--- config.mk ---
export PLATFORM = ihp-sg13g2
export DESIGN_NAME = mem_xfer_unit
export DESIGN_NICKNAME = d
export VERILOG_FILES = /design/src/rtl/mem_xfer_unit.sv
export SDC_FILE = /design/constraint.sdc
export NUM_CORES = 1
export LEC_CHECK = 0
export BUFFER_PORTS_ARGS = -buffer_cell sg13g2_buf_4
export CORE_MARGIN = 20
export CORE_UTILIZATION = 35
export DETAILED_ROUTE_END_ITERATION = 10
export GPL_TIMING_DRIVEN = 0
export PLACE_DENSITY = 0.61
export SKIP_LAST_GASP = 1
export SYNTH_ARGS = -nofsm -noshare
export SYNTH_HDL_FRONTEND = slang
export SYNTH_SLANG_ARGS = --single-unit
export TNS_END_PERCENT = 10
--- constraint.sdc ---
create_clock -name i_clk -period 1.7 [get_ports i_clk]
set_clock_uncertainty 0.15 [all_clocks]
set_input_delay 0.34 -clock i_clk [delete_from_list [all_inputs] [get_ports i_clk]]
set_output_delay 0.34 -clock i_clk [all_outputs]
set_load 0.05 [all_outputs]
--- src/rtl/mem_xfer_unit.sv ---
// Multi-beat memory transfer sequencer: one req/done handshake per operand, little-endian
// beats with address auto-increment and a fixed number of wait states per beat.
module mem_xfer_unit #(
  parameter int ADDR_W      = 16,
  parameter int DATA_W      = 8,
  parameter int MAX_BEATS   = 2,
  parameter int WAIT_STATES = 0,
  parameter int LEN_W       = $clog2(MAX_BEATS) + 1
) (
  input  logic                          i_clk,
  input  logic                          i_rst,
  input  logic                          i_req,
  input  logic                          i_we,
  input  logic [ADDR_W-1:0]             i_addr,
  input  logic [LEN_W-1:0]              i_len,
  input  logic [MAX_BEATS*DATA_W-1:0]   i_wdata,
  output logic                          o_busy,
  output logic                          o_done,
  output logic                          o_err,
  output logic [MAX_BEATS*DATA_W-1:0]   o_rdata,
  output logic [ADDR_W-1:0]             o_mem_addr,
  output logic [DATA_W-1:0]             o_mem_wdata,
  output logic                          o_mem_re,
  output logic                          o_mem_we,
  input  logic [DATA_W-1:0]             i_mem_rdata
);

  localparam int WCNT_W = (WAIT_STATES > 0) ? $clog2(WAIT_STATES + 1) : 1;
  localparam logic [WCNT_W-1:0] WCNT_LAST = WCNT_W'(WAIT_STATES);
  localparam logic [LEN_W-1:0]  MAX_LEN   = LEN_W'(MAX_BEATS);

  typedef enum logic [1:0] {
    S_IDLE,
    S_ACCESS,
    S_DONE
  } state_t;

  state_t                        r_state;
  state_t                        w_nextState;
  logic                          r_we;
  logic                          r_err;
  logic [ADDR_W-1:0]             r_addr;
  logic [LEN_W-1:0]              r_lenEff;
  logic [LEN_W-1:0]              r_beat;
  logic [WCNT_W-1:0]             r_wcnt;
  logic [MAX_BEATS*DATA_W-1:0]   r_wdata;
  logic [MAX_BEATS*DATA_W-1:0]   r_rdata;

  logic                          w_lenIllegal;
  logic                          w_beatLast;
  logic                          w_moreBeats;
  logic [DATA_W-1:0]             w_beatData;

  // An illegal length still performs one beat so the bus sees a normal transaction.
  assign w_lenIllegal = (i_len == '0) || (i_len > MAX_LEN);
  assign w_beatLast   = (r_wcnt == WCNT_LAST);
  assign w_moreBeats  = (r_beat + LEN_W'(1)) < r_lenEff;
  assign o_rdata      = r_rdata;

  always_ff @(posedge i_clk or posedge i_rst) begin
    if (i_rst) begin
      r_state <= S_IDLE;
    end else begin
      r_state <= w_nextState;
    end
  end

  always_comb begin
    w_nextState = r_state;
    o_busy      = 1'b0;
    o_done      = 1'b0;
    o_err       = 1'b0;
    o_mem_re    = 1'b0;
    o_mem_we    = 1'b0;
    case (r_state)
      S_IDLE: begin
        if (i_req) begin
          w_nextState = S_ACCESS;
        end
      end
      S_ACCESS: begin
        o_busy   = 1'b1;
        o_mem_re = !r_we;
        o_mem_we = r_we;
        if (w_beatLast && !w_moreBeats) begin
          w_nextState = S_DONE;
        end
      end
      S_DONE: begin
        o_busy      = 1'b1;
        o_done      = 1'b1;
        o_err       = r_err;
        w_nextState = S_IDLE;
      end
      default: begin
        w_nextState = S_IDLE;
      end
    endcase
  end

  always_comb begin
    w_beatData = '0;
    for (int i = 0; i < MAX_BEATS; i++) begin
      if (r_beat == LEN_W'(i)) begin
        w_beatData = r_wdata[i*DATA_W +: DATA_W];
      end
    end
  end

  // Bus address/data are forced to zero outside ACCESS so reset clears them immediately.
  always_comb begin
    o_mem_addr  = '0;
    o_mem_wdata = '0;
    if (r_state == S_ACCESS) begin
      o_mem_addr  = r_addr + ADDR_W'(r_beat);
      o_mem_wdata = w_beatData;
    end
  end

  always_ff @(posedge i_clk or posedge i_rst) begin
    if (i_rst) begin
      r_we     <= 1'b0;
      r_err    <= 1'b0;
      r_addr   <= '0;
      r_lenEff <= '0;
      r_beat   <= '0;
      r_wcnt   <= '0;
      r_wdata  <= '0;
      r_rdata  <= '0;
    end else begin
      case (r_state)
        S_IDLE: begin
          if (i_req) begin
            r_we     <= i_we;
            r_addr   <= i_addr;
            r_wdata  <= i_wdata;
            r_err    <= w_lenIllegal;
            r_lenEff <= w_lenIllegal ? LEN_W'(1) : i_len;
            r_beat   <= '0;
            r_wcnt   <= '0;
            if (!i_we) begin
              r_rdata <= '0;
            end
          end
        end
        S_ACCESS: begin
          if (!w_beatLast) begin
            r_wcnt <= r_wcnt + WCNT_W'(1);
          end else begin
            if (!r_we) begin
              for (int i = 0; i < MAX_BEATS; i++) begin
                if (r_beat == LEN_W'(i)) begin
                  r_rdata[i*DATA_W +: DATA_W] <= i_mem_rdata;
                end
              end
            end
            if (w_moreBeats) begin
              r_beat <= r_beat + LEN_W'(1);
              r_wcnt <= '0;
            end
          end
        end
        default: begin
        end
      endcase
    end
  end

endmodule

---- Word level (Yosys, flattened, before mapping) ----
Index checks and enable logic that the tools add are counted.
operators by class
  add/sub/neg operators ................... 3
  $lt $le $gt $ge ......................... 2
  eq/ne operators ......................... 11
  multiplexer cells ....................... 27
  bitwise gates (word level) .............. 1
  reductions and logical operators ........ 15
operators by type and width
  cell                                           number
  2-to-1 mux 16 bit                              5
  2-to-1 mux 8 bit                               5
  case mux 16 bit (2 select lines)               1
  adder 16 x 2 -> 16 bit                         1
  != test 2 bit, second input constant           8
  2-to-1 mux 2 bit                               6
  AND reduction 6 bit                            2
  case mux 2 bit (2 select lines)                2
  2-to-1 mux 1 bit                               7
  zero test 2 bit                                3
  AND reduction 2 bit                            3
  == test 2 x 1 -> 1 bit, second input constant  2
  AND reduction 4 bit                            1
  adder 2 x 1 -> 2 bit, second input constant    1
  == test 2 bit, second input constant           1
  > comparator 2 bit, second input constant      1
  zero test 1 bit                                2
  < comparator 2 bit                             1
  case mux 1 bit (2 select lines)                1
  nonzero test 2 bit                             1
  OR reduction 2 bit                             1
  adder 1 bit, second input constant             1
  logical AND 1 bit                              1
  logical OR 1 bit                               1
  NOT 1 bit                                      1
word-level totals
  register bits after elaboration ......... 57
  input bits .............................. 46
  output and inout bits ................... 45
  word-level logic and storage cells ...... 69

---- Logic depth before layout (Yosys ltp) ----
Gate-level depths: netlist (run 1).
  word-level depth ........................ 6
  depth in mapped cells ................... 7
  mapped depth without buffers ............ 4

---- Worst setup path before layout (run 1) ----
Ideal clock, no wire load.
  path type ............................... register to output
  start ................................... register r_beat[0]
  end ..................................... output o_mem_addr[2]
  arrival ................................. 1.162 ns
  required time ........................... 1.210 ns
  setup slack ............................. 0.048 ns
  cell stages (with the launch flop) ...... 7
  buffers on the path ..................... 2
  cells stage by stage .................... dfrbpq_1 > buf_8 > and3_1 > o21ai_1 > buf_4 > nor2_1 > nor3_1
between the ends
  longest elaborated chain between the ends .. 2
ends and longest elaborated chain
  item                    line  RTL
  start, declared         44    logic [LEN_W-1:0] r_beat;
  start signal, assigned  158   r_beat <= r_beat + LEN_W'(1);
  adder 16 x 2 -> 16 bit  115   o_mem_addr = r_addr + ADDR_W'(r_beat);
  2-to-1 mux 16 bit       114   if (r_state == S_ACCESS) begin
  end, declared           21    output logic [ADDR_W-1:0] o_mem_addr,
No other way between the ends.

---- Worst setup path in the final report (run 1) ----
  start ................................... register r_addr[6]
  end ..................................... output o_mem_addr[14]
between the ends
  longest elaborated chain between the ends .. 2
ends and longest elaborated chain
  item                    line  RTL
  start, declared         42    logic [ADDR_W-1:0] r_addr;
  start signal, assigned  135   r_addr <= i_addr;
  adder 16 x 2 -> 16 bit  115
  2-to-1 mux 16 bit       114
No other way between the ends.

==> results of run 1 <==
## registers in the layout, summed over array words and instances (netlist names)
name / flops
r_addr: 16
r_err: 1
r_lenEff: 2
o_rdata: 16
r_we: 1
r_state: 2
r_beat: 2
r_wdata: 16
## timing repair
item                       CTS  global route
gates cloned                 0             0
gates resized for setup     43            10
setup endpoints to repair   39            44
setup buffers               13             9
pin swaps                    7             5
## area by class of cell
cell class	instances	area (sq um)	share of cell area
multi-input combinational	215	2420	0.327
inverter	29	158	0.0213
sequential	56	2760	0.372
clock buffer	9	131	0.0176
timing repair buffer	135	1810	0.244
buffer	10	143	0.0193
## cells by family after synthesis
| family | after synthesis |
|---|---|
| AOI/OAI and AO/OA | 52 |
| xor gates and xnor gates | 4 |
| buffers and inverters | 42 |
| DFF | 56 |
| muxes | 37 |
| and+or+nand+nor | 122 |
## cell usage in the layout (no fill, tap or decap), types with 2 or more instances in the layout
master and n:
and2_1 18, inv_1 29, and3_1 3, a21o_1 2
dfrbpq_2 8, nand2b_1 2, mux2_1 36, nand3b_1 2
dfrbpq_1 48, nor2b_1 3, nor3_1 3, nor4_1 2
or3_1 3, nor2_1 28, nor2_2 4, buf_1 36
nand3_1 4, nand2_1 29, a21oi_2 5, nand4_1 2
buf_2 7, nand2_2 2, nor4_2 6, buf_8 16
nor3_2 5, xnor2_1 4, a21oi_1 12, o21ai_1 32
or2_1 2, buf_4 95
## worst max-delay path by stage
stage                          start             end  depth (start not counted)  slack (ns)
final                      r_addr[6]  o_mem_addr[14]                          6       -0.10
after floorplan                i_rst      o_rdata[0]                          1        0.02
after CTS                  r_beat[0]  o_mem_addr[12]                          8       -0.13
after global routing       r_addr[6]  o_mem_addr[15]                          6       -0.19
after global placement         i_rst       r_addr[8]                          2       -0.46
after detailed placement  r_state[0]  o_mem_wdata[0]                          6       -0.22
## metrics by stage
| step | hold WS (ns) | util | instances | total power (W) | setup TNS (ns) |
|---|---|---|---|---|---|
| 4_1_cts | 0.0938 | 0.488 | 447 | 0.00641 | -2.28 |
| 6_report | 0.105 | 0.493 | 454 | 0.00644 | -1.40 |
| 3_3_place_gp | 0.140 | 0.448 | 403 | 0.00557 | -25.10 |
| 5_1_grt | 0.0964 | 0.493 | 454 | 0.00678 | -4.96 |
| 3_5_place_dp | 0.141 | 0.459 | 427 | 0.00568 | -4.17 |
| 2_1_floorplan | 0.148 | - | 313 | 0.00468 | 0 |
## power groups by stage
stage / sequential (W) / clock [W] / combinational [W]
floorplan: 0.00305 / 0 / 0.00163
global placement: 0.00291 / 0 / 0.00266
detailed placement: 0.00291 / 0 / 0.00277
CTS: 0.00290 / 0.000497 / 0.00301
global route: 0.00298 / 0.000534 / 0.00327
finish: 0.00292 / 0.000477 / 0.00304
## critical path: stages, from the launching register on
cell and delay (ns):
dfrbpq_2 0.20, and4_2 0.23, buf_1 0.09, nand2_1 0.07, nor4_2 0.18, mux2_1 0.20, buf_4 0.11
## metal layers
layer / share of wire / track usage / wire (um) / up-vias
Metal4: 0.026 / 0.00102 / 351 / 0
Metal5: 0 / 0 / 0 / -
Metal2: 0.52 / 0.165 / 6920 / 1170
Metal1: - / - / - / 1380
Metal3: 0.45 / 0.107 / 5990 / 67
==> impl_metrics.env, run 1 <==
export IMPL_status="finished with violations"
export IMPL_violations="negative setup slack"
export IMPL_postPlaceCellArea_sq_um=6900
export IMPL_ys_seq_area_frac=0.506
export IMPL_criticalPathCategory="reg -> out"
export IMPL_cts_hold_buffers_added=0
export IMPL_fmax_mhz=554
export IMPL_p_int_w=0.00416
export IMPL_worst_pin_slew_ns=0.326
export IMPL_ir_worst_vdd_uv=10900
export IMPL_hp_start="i_addr[7]"
export IMPL_synth_main_ff_cell="dfrbpq_1"
export IMPL_grt_usage=0.0666
export IMPL_synth_fp_nets=359
export IMPL_clkSinkCount=56
export IMPL_p_comb_frac=0.473
export IMPL_nWellTaps=0
export IMPL_power_density_nw_per_um2=868
export IMPL_drc=0
export IMPL_layout_setup_ws_ns=-0.104
export IMPL_power_switching_w=0.00228
export IMPL_worst_path_max_fanout=5
export IMPL_antenna_left=0
export IMPL_drive_gt1_frac=0.337
export IMPL_portBuffers=90
export IMPL_ff2ff_setup_slack_ns=-0.05
export IMPL_hold_path_end="r_addr[7]"
export IMPL_regToRegEndpoint="r_addr[13]"
export IMPL_clock_latency_ns=0.24
export IMPL_rsz0062_at_grt="true"
export IMPL_finalHoldViolations=0
export IMPL_antenna_found_initial=0
export IMPL_grt_max_degree=9
export IMPL_routedWlPerCell_um=29.2
export IMPL_die_area_sq_um=27100
export IMPL_synth_area_sq_um=5420
export IMPL_clk_pin_slew_ns=0.05
export IMPL_final_area_sq_um=7420
export IMPL_synth_xor_area_frac=0.0107
export IMPL_ys_seq_elements=56
export IMPL_grt_pass1_vias=2785
export IMPL_die_y_um=164
export IMPL_synthSimpleGateAreaFrac=0.208
export IMPL_fillers=886
export IMPL_root_buffer="buf_4"
export IMPL_yosysMostFrequentCell="dfrbpq_1"
export IMPL_finalMaxSlewViolations=0
export IMPL_synth_cells_most_frequent="56 x dfrbpq_1, 36 x mux2_1, 32 x o21ai_1"
export IMPL_htreeDepth=3
export IMPL_yosys_warnings=1
export IMPL_yosysTopAreaCell="dfrbpq_1"
export IMPL_post_route_period_util=1.06
export IMPL_n_antenna_cell=0
export IMPL_setup_violations=29
export IMPL_p_leak_nw=529
export IMPL_floorplan_initialDensity=0.361
export IMPL_synth_compound_area_share=0.0887
export IMPL_core_area_sq_um=15000
export IMPL_worst_hold_path_num_cells=3
export IMPL_worstSetupStartpointType="flip-flop"
export IMPL_wl_um=13300
export IMPL_cp_end_kind="output port"
export IMPL_hold_path_class="in -> reg"
export IMPL_p_sw_frac=0.354
export IMPL_synthMuxAreaShare=0.124
export IMPL_max_slew_margin_rel=0.870
export IMPL_dpl_hpwl_um=10100
export IMPL_max_cap_violations=0
export IMPL_io_pins=91
export IMPL_post_place_ws_ns=-0.222
export IMPL_num_rows=32
export IMPL_final_nets=502
export IMPL_synth_avg_cell_area_sq_um=17.3
export IMPL_reg2reg_from="r_state[1]"
export IMPL_drtPass1Iterations=4
export IMPL_num_vias=2617
export IMPL_p_seq_frac=0.453
export IMPL_dr_first_iter_drc_count=101
export IMPL_chipWidth_um=164
export IMPL_p_clk_frac=0.074
export IMPL_required_ns=1.21
export IMPL_synth_cell_types=32
export IMPL_cts_made_buffers=9
export IMPL_area_growth_pct=36.8
export IMPL_viasPerCell=5.76
export IMPL_synthCells=313
export IMPL_grt_pass1_wl_um=19800
export IMPL_fanout_violations=0
export IMPL_min_period_ns=1.80
export IMPL_synth_comb_area_leader="simple AND/OR/NAND/NOR gates"
export IMPL_gp_congestion=0.502
export IMPL_grt_overflow=0
export IMPL_r2r_cells=7
export IMPL_crit_arrival_ns=1.31
export IMPL_ys_top_cells_by_area="dfrbpq_1 51%, mux2_1 12%, o21ai_1 5.4%"
export IMPL_netlist_area_leader_share=0.506
export IMPL_cts_path_max_buffers=2
export IMPL_cts_tree="built"
No activity file was read; power rests on OpenSTA's default activity.
==> run 2, diff against run 1 <==
- CORE_ASPECT_RATIO: not set -> 1.25
- CORE_UTILIZATION: 35 -> 48
- PLACE_DENSITY: 0.61 -> 0.8
- clock period: 1.7 -> 1.62 ns (I/O delays scaled with it)
==> run 2 against run 1 <==
- the run still ends with negative setup slack unresolved
- worst setup slack got worse by 0.084 ns
- sequential power increased by 5%
- core utilization increased by 20 points
- count of clock-buffer cells in the layout unchanged
- cell area increased by 0.15%
- critical path depth unchanged
- via count increased by 3.9%
- clock power increased by 3%
- cell count increased by 0.22%
- wire length decreased by 1.2%
- worst hold slack got worse by 0.015 ns
- critical endpoint is now o_mem_addr[10]
==> impl_metrics.env, run 2 (synthesis gave the netlist of run 1 again) <==
export IMPL_status="finished with violations"
export IMPL_violations="negative setup slack"
export IMPL_finalMaxSlewViolations=0
export IMPL_n_antenna_cell=0
export IMPL_p_leak_nw=269
export IMPL_final_nets=503
export IMPL_ir_worst_vdd_uv=6910
export IMPL_setup_tns_ns=-2.73
export IMPL_dr_first_iter_drc_count=168
export IMPL_fillers=505
export IMPL_chipWidth_um=135
export IMPL_worst_path_max_fanout=5
export IMPL_regToRegEndpoint="r_addr[12]"
export IMPL_htreeDepth=3
export IMPL_post_route_period_util=1.12
export IMPL_worst_pin_slew_ns=0.290
export IMPL_final_cell_mix="96 x buf_4, 46 x dfrbpq_1, 36 x mux2_1, 36 x buf_1, 32 x o21ai_1"
export IMPL_clock_latency_ns=0.23
export IMPL_fmax_mhz=553
export IMPL_dpl_hpwl_um=10100
export IMPL_viasPerCell=5.97
export IMPL_ff2ff_setup_slack_ns=-0.02
export IMPL_power_total_w=0.00677
export IMPL_hold_slack_ns=0.0908
export IMPL_path_cells="and4_2 -> nand3_1 -> buf_4 -> or3_2 -> a21oi_2 -> buf_8"
export IMPL_wl_um=13100
export IMPL_root_buffer="buf_4"
export IMPL_grt_max_degree=9
export IMPL_crit_arrival_ns=1.33
export IMPL_crit_end="o_mem_addr[10]"
export IMPL_antenna_left=0
export IMPL_cts_made_buffers=9
export IMPL_cp_end_kind="output port"
export IMPL_clkSinkCount=56
export IMPL_floorplan_initialDensity=0.506
export IMPL_grt_pass1_vias=2730
export IMPL_io_pins=91
export IMPL_max_slew_margin_rel=0.884
export IMPL_grt_usage=0.0828
export IMPL_drc=0
export IMPL_routedWlPerCell_um=28.8
export IMPL_nWellTaps=0
export IMPL_postPlaceCellArea_sq_um=6910
export IMPL_finalHoldViolations=0
export IMPL_final_area_sq_um=7430
export IMPL_gp_congestion=0.527
export IMPL_cts_tree="built"
export IMPL_crit_start="r_addr[8]"
export IMPL_required_ns=1.15
export IMPL_r2r_cells=7
export IMPL_power_density_nw_per_um2=910
export IMPL_worstSetupStartpointType="flip-flop"
export IMPL_setup_violations=36
export IMPL_slowest_delay_ns=0.23
export IMPL_dp_cells=427
export IMPL_num_rows=30
export IMPL_num_vias=2718
export IMPL_clk_pin_slew_ns=0.05
export IMPL_die_area_sq_um=21500
export IMPL_core_area_sq_um=10700
export IMPL_drive_gt1_frac=0.341
export IMPL_crit_slowest_cell="and4_2"
export IMPL_area_growth_pct=37.0
export IMPL_criticalPathCategory="reg -> out"
export IMPL_max_cap_violations=0
export IMPL_fin_cells=455
export IMPL_grt_overflow=0
export IMPL_portBuffers=90
export IMPL_grt_pass1_wl_um=19300
export IMPL_rsz0062_at_grt="true"
export IMPL_hold_path_class="in -> reg"
export IMPL_antenna_found_initial=0
export IMPL_min_period_ns=1.81
export IMPL_drtPass1Iterations=4
export IMPL_cts_path_max_buffers=2
export IMPL_reg2reg_from="r_state[1]"
export IMPL_fanout_violations=0
export IMPL_layout_setup_ws_ns=-0.188
export IMPL_die_y_um=159
export IMPL_final_common_cell="buf_4"
## run 2: critical path: cells and delay by family (launching register included)
family | cells | cell delay, ns
flops | 1 | 0.20
simple gates | 3 | 0.57
buf+inv | 2 | 0.24
compound gates | 1 | 0.10
## run 2: how the worst min path moves through the flow
stage,start,end,slack (ns),depth (start not counted)
floorplan,r_wdata[10],r_wdata[10],0.15,1
global placement,o_rdata[3],o_rdata[3],0.14,2
detailed placement,o_rdata[7],o_rdata[7],0.14,2
CTS,i_addr[10],r_addr[10],0.08,3
global route,i_addr[3],r_addr[3],0.08,3
finish,i_addr[10],r_addr[10],0.09,3
## run 2: layout make-up
| cell class | count | area (sq um) | area share |
|---|---|---|---|
| buffer | 10 | 143 | 0.0193 |
| clock buffer | 9 | 131 | 0.0176 |
| inverter | 29 | 160 | 0.0215 |
| multi-input combinational | 215 | 2410 | 0.324 |
| sequential | 56 | 2760 | 0.372 |
| timing repair buffer | 136 | 1830 | 0.246 |
## run 2: power by group
part / total, W / internal, W / switching (W)
logic: 0.00320 / 0.00142 / 0.00177
registers: 0.00307 / 0.00275 / 0.000321
clock network: 0.000493 / 0.000205 / 0.000288
## run 2: timing repair
action | CTS | global route
pin swaps | 7 | 7
setup buffers | 17 | 7
hold buffers | 0 | 0
endpoints found under the setup margin | 43 | 44
resized for setup | 41 | 11
## run 2: layer usage
metal   GRT usage  up-vias  wire (um)
Metal1          -     1379          -
Metal2      0.223     1242       7100
Metal3      0.118       95       5360
Metal4    0.00127        2        634
Metal5          0        -         19
## run 2: metrics by stage
step / worst slack (ns) / utilization
finish: -0.188 / 0.693
global route: -0.259 / 0.693
CTS: -0.204 / 0.687
detailed placement: -0.271 / 0.644
global placement: -0.0112 / 0.628
floorplan: -0.0161 / -
==> run 3, diff against run 2 <==
- SETUP_SLACK_MARGIN: not set -> 0.1
==> run 3 against run 2 <==
- the flow still finishes with violations (negative setup slack)
- clock power rose by 1%
- worst setup slack got worse by 0.068 ns
- cell count fell by 0.44%
- global-route usage rose by 0.071 points
- via count fell by 0.59%
- non-clock buffer count fell by 2
- wire length fell by 1.1%
- combinational power rose by 2%
- sequential cell count did not move
- count of clock-buffer cells in the layout did not move
==> impl_metrics.env, run 3 (synthesis gave the netlist of run 1 again) <==
export IMPL_status="finished with violations"
export IMPL_violations="negative setup slack"
export IMPL_portBuffers=90
export IMPL_core_area_sq_um=10700
export IMPL_power_density_nw_per_um2=914
export IMPL_worstSetupStartpointType="flip-flop"
export IMPL_die_y_um=159
export IMPL_fillers=503
export IMPL_max_cap_violations=0
export IMPL_criticalPathCategory="reg -> out"
export IMPL_antenna_left=0
export IMPL_final_common_cell="buf_4"
export IMPL_worst_path_max_fanout=8
export IMPL_r2r_cells=8
export IMPL_grt_overflow=0
export IMPL_area_growth_pct=37.3
export IMPL_viasPerCell=5.96
export IMPL_die_area_sq_um=21500
export IMPL_ff_latch_area_sq_um=2750
export IMPL_drc=0
export IMPL_ff2ff_setup_slack_ns=-0.07
export IMPL_min_period_ns=1.88
export IMPL_hold_slack_ns=0.0885
export IMPL_hold_path_class="in -> reg"
export IMPL_cts_tree="built"
export IMPL_final_cell_mix="98 x buf_4, 55 x dfrbpq_1, 36 x mux2_1, 32 x o21ai_1"
export IMPL_setup_tns_ns=-5.51
export IMPL_grt_max_degree=9
export IMPL_antenna_found_initial=0
export IMPL_routedWlPerCell_um=28.6
export IMPL_n_antenna_cell=0
export IMPL_grt_pass1_wl_um=19500
export IMPL_required_ns=1.15
export IMPL_dpl_hpwl_um=10100
export IMPL_drtPass1Iterations=4
export IMPL_worst_pin_slew_ns=0.289
export IMPL_post_route_period_util=1.16
export IMPL_fmax_mhz=533
export IMPL_num_rows=30
export IMPL_cp_end_kind="output port"
export IMPL_multi_input_area_sq_um=2400
export IMPL_num_vias=2702
export IMPL_htreeDepth=3
export IMPL_clock_latency_ns=0.23
export IMPL_slowest_delay_ns=0.21
export IMPL_setup_violations=39
export IMPL_io_pins=91
export IMPL_nWellTaps=0
export IMPL_wl_um=13000
export IMPL_crit_arrival_ns=1.40
export IMPL_power_total_w=0.00681
export IMPL_grt_pass1_vias=2758
export IMPL_clkSinkCount=56
export IMPL_max_slew_margin_rel=0.885
export IMPL_worst_hold_path_num_cells=3
export IMPL_grt_usage=0.0835
export IMPL_cts_hold_buffers_added=0
export IMPL_p_leak_nw=268
export IMPL_dr_first_iter_drc_count=150
export IMPL_finalMaxSlewViolations=0
export IMPL_floorplan_initialDensity=0.506
export IMPL_layout_setup_ws_ns=-0.255
export IMPL_clk_pin_slew_ns=0.06
export IMPL_cts_path_max_buffers=2
export IMPL_finalHoldViolations=0
export IMPL_drive_gt1_frac=0.331
export IMPL_root_buffer="buf_4"
export IMPL_post_route_util=0.694
export IMPL_ir_worst_vdd_uv=7210
export IMPL_path_cells="buf_8 -> buf_16 -> and3_1 -> nor2_2 -> buf_1 -> nor3_1 -> mux2_1 -> buf_4"
export IMPL_chipWidth_um=135
export IMPL_rsz0062_at_grt="true"
export IMPL_fanout_violations=0
export IMPL_crit_slowest_cell="mux2_1"
export IMPL_gp_congestion=0.527
export IMPL_cts_made_buffers=9
export IMPL_final_nets=501
## run 3: worst paths after layout
kind                            endpoint        start
max in group asynchronous    r_wdata[10]        i_rst
hold reg to reg              o_rdata[14]  o_rdata[14]
min in group asynchronous     r_wdata[1]        i_rst
hold / removal                r_addr[10]   i_addr[10]
setup / recovery           o_mem_addr[6]    r_beat[0]
setup reg to reg              r_addr[12]   r_state[1]
## run 3: critical path: cells and delay by family (launching register included)
family,cells,cell delay (ns)
buffers and inverters,4,0.40
flip-flops,1,0.20
multiplexers,1,0.21
AND/OR/NAND/NOR,3,0.35
## run 3: what timing repair did
item,4_1_cts,5_1_grt
setup buffers,16,1
resized for setup,41,3
pin swaps,7,3
setup endpoints to repair,48,47
endpoints found under the hold margin,0,0
## run 3: per-layer routing
layer / wire length, um / track usage / up-vias
Metal4: 320 / 0.00191 / 0
Metal2: 7290 / 0.221 / 1266
Metal5: 0 / 0 / -
Metal3: 5360 / 0.121 / 57
Metal1: - / - / 1379
## run 3: cell type report
class / count / share of cell area
sequential: 56 / 0.369
timing repair buffer: 131 / 0.242
multi-input combinational: 215 / 0.323
clock buffer: 9 / 0.0175
inverter: 29 / 0.0217
buffer: 13 / 0.0278
## run 3: power breakdown
part,internal (W),switching (W),total [W]
clock network,0.000205,0.000292,0.000498
registers,0.00273,0.000304,0.00304
logic,0.00147,0.00180,0.00327
## run 3: metrics by stage
stage          setup WS (ns)  area (sq um)  cells
2_1_floorplan        -0.0161          5430    313
3_3_place_gp         -0.0112          6730    403
3_5_place_dp          -0.271          6910    427
4_1_cts               -0.263          7420    452
5_1_grt               -0.323          7450    453
6_report              -0.255          7450    453
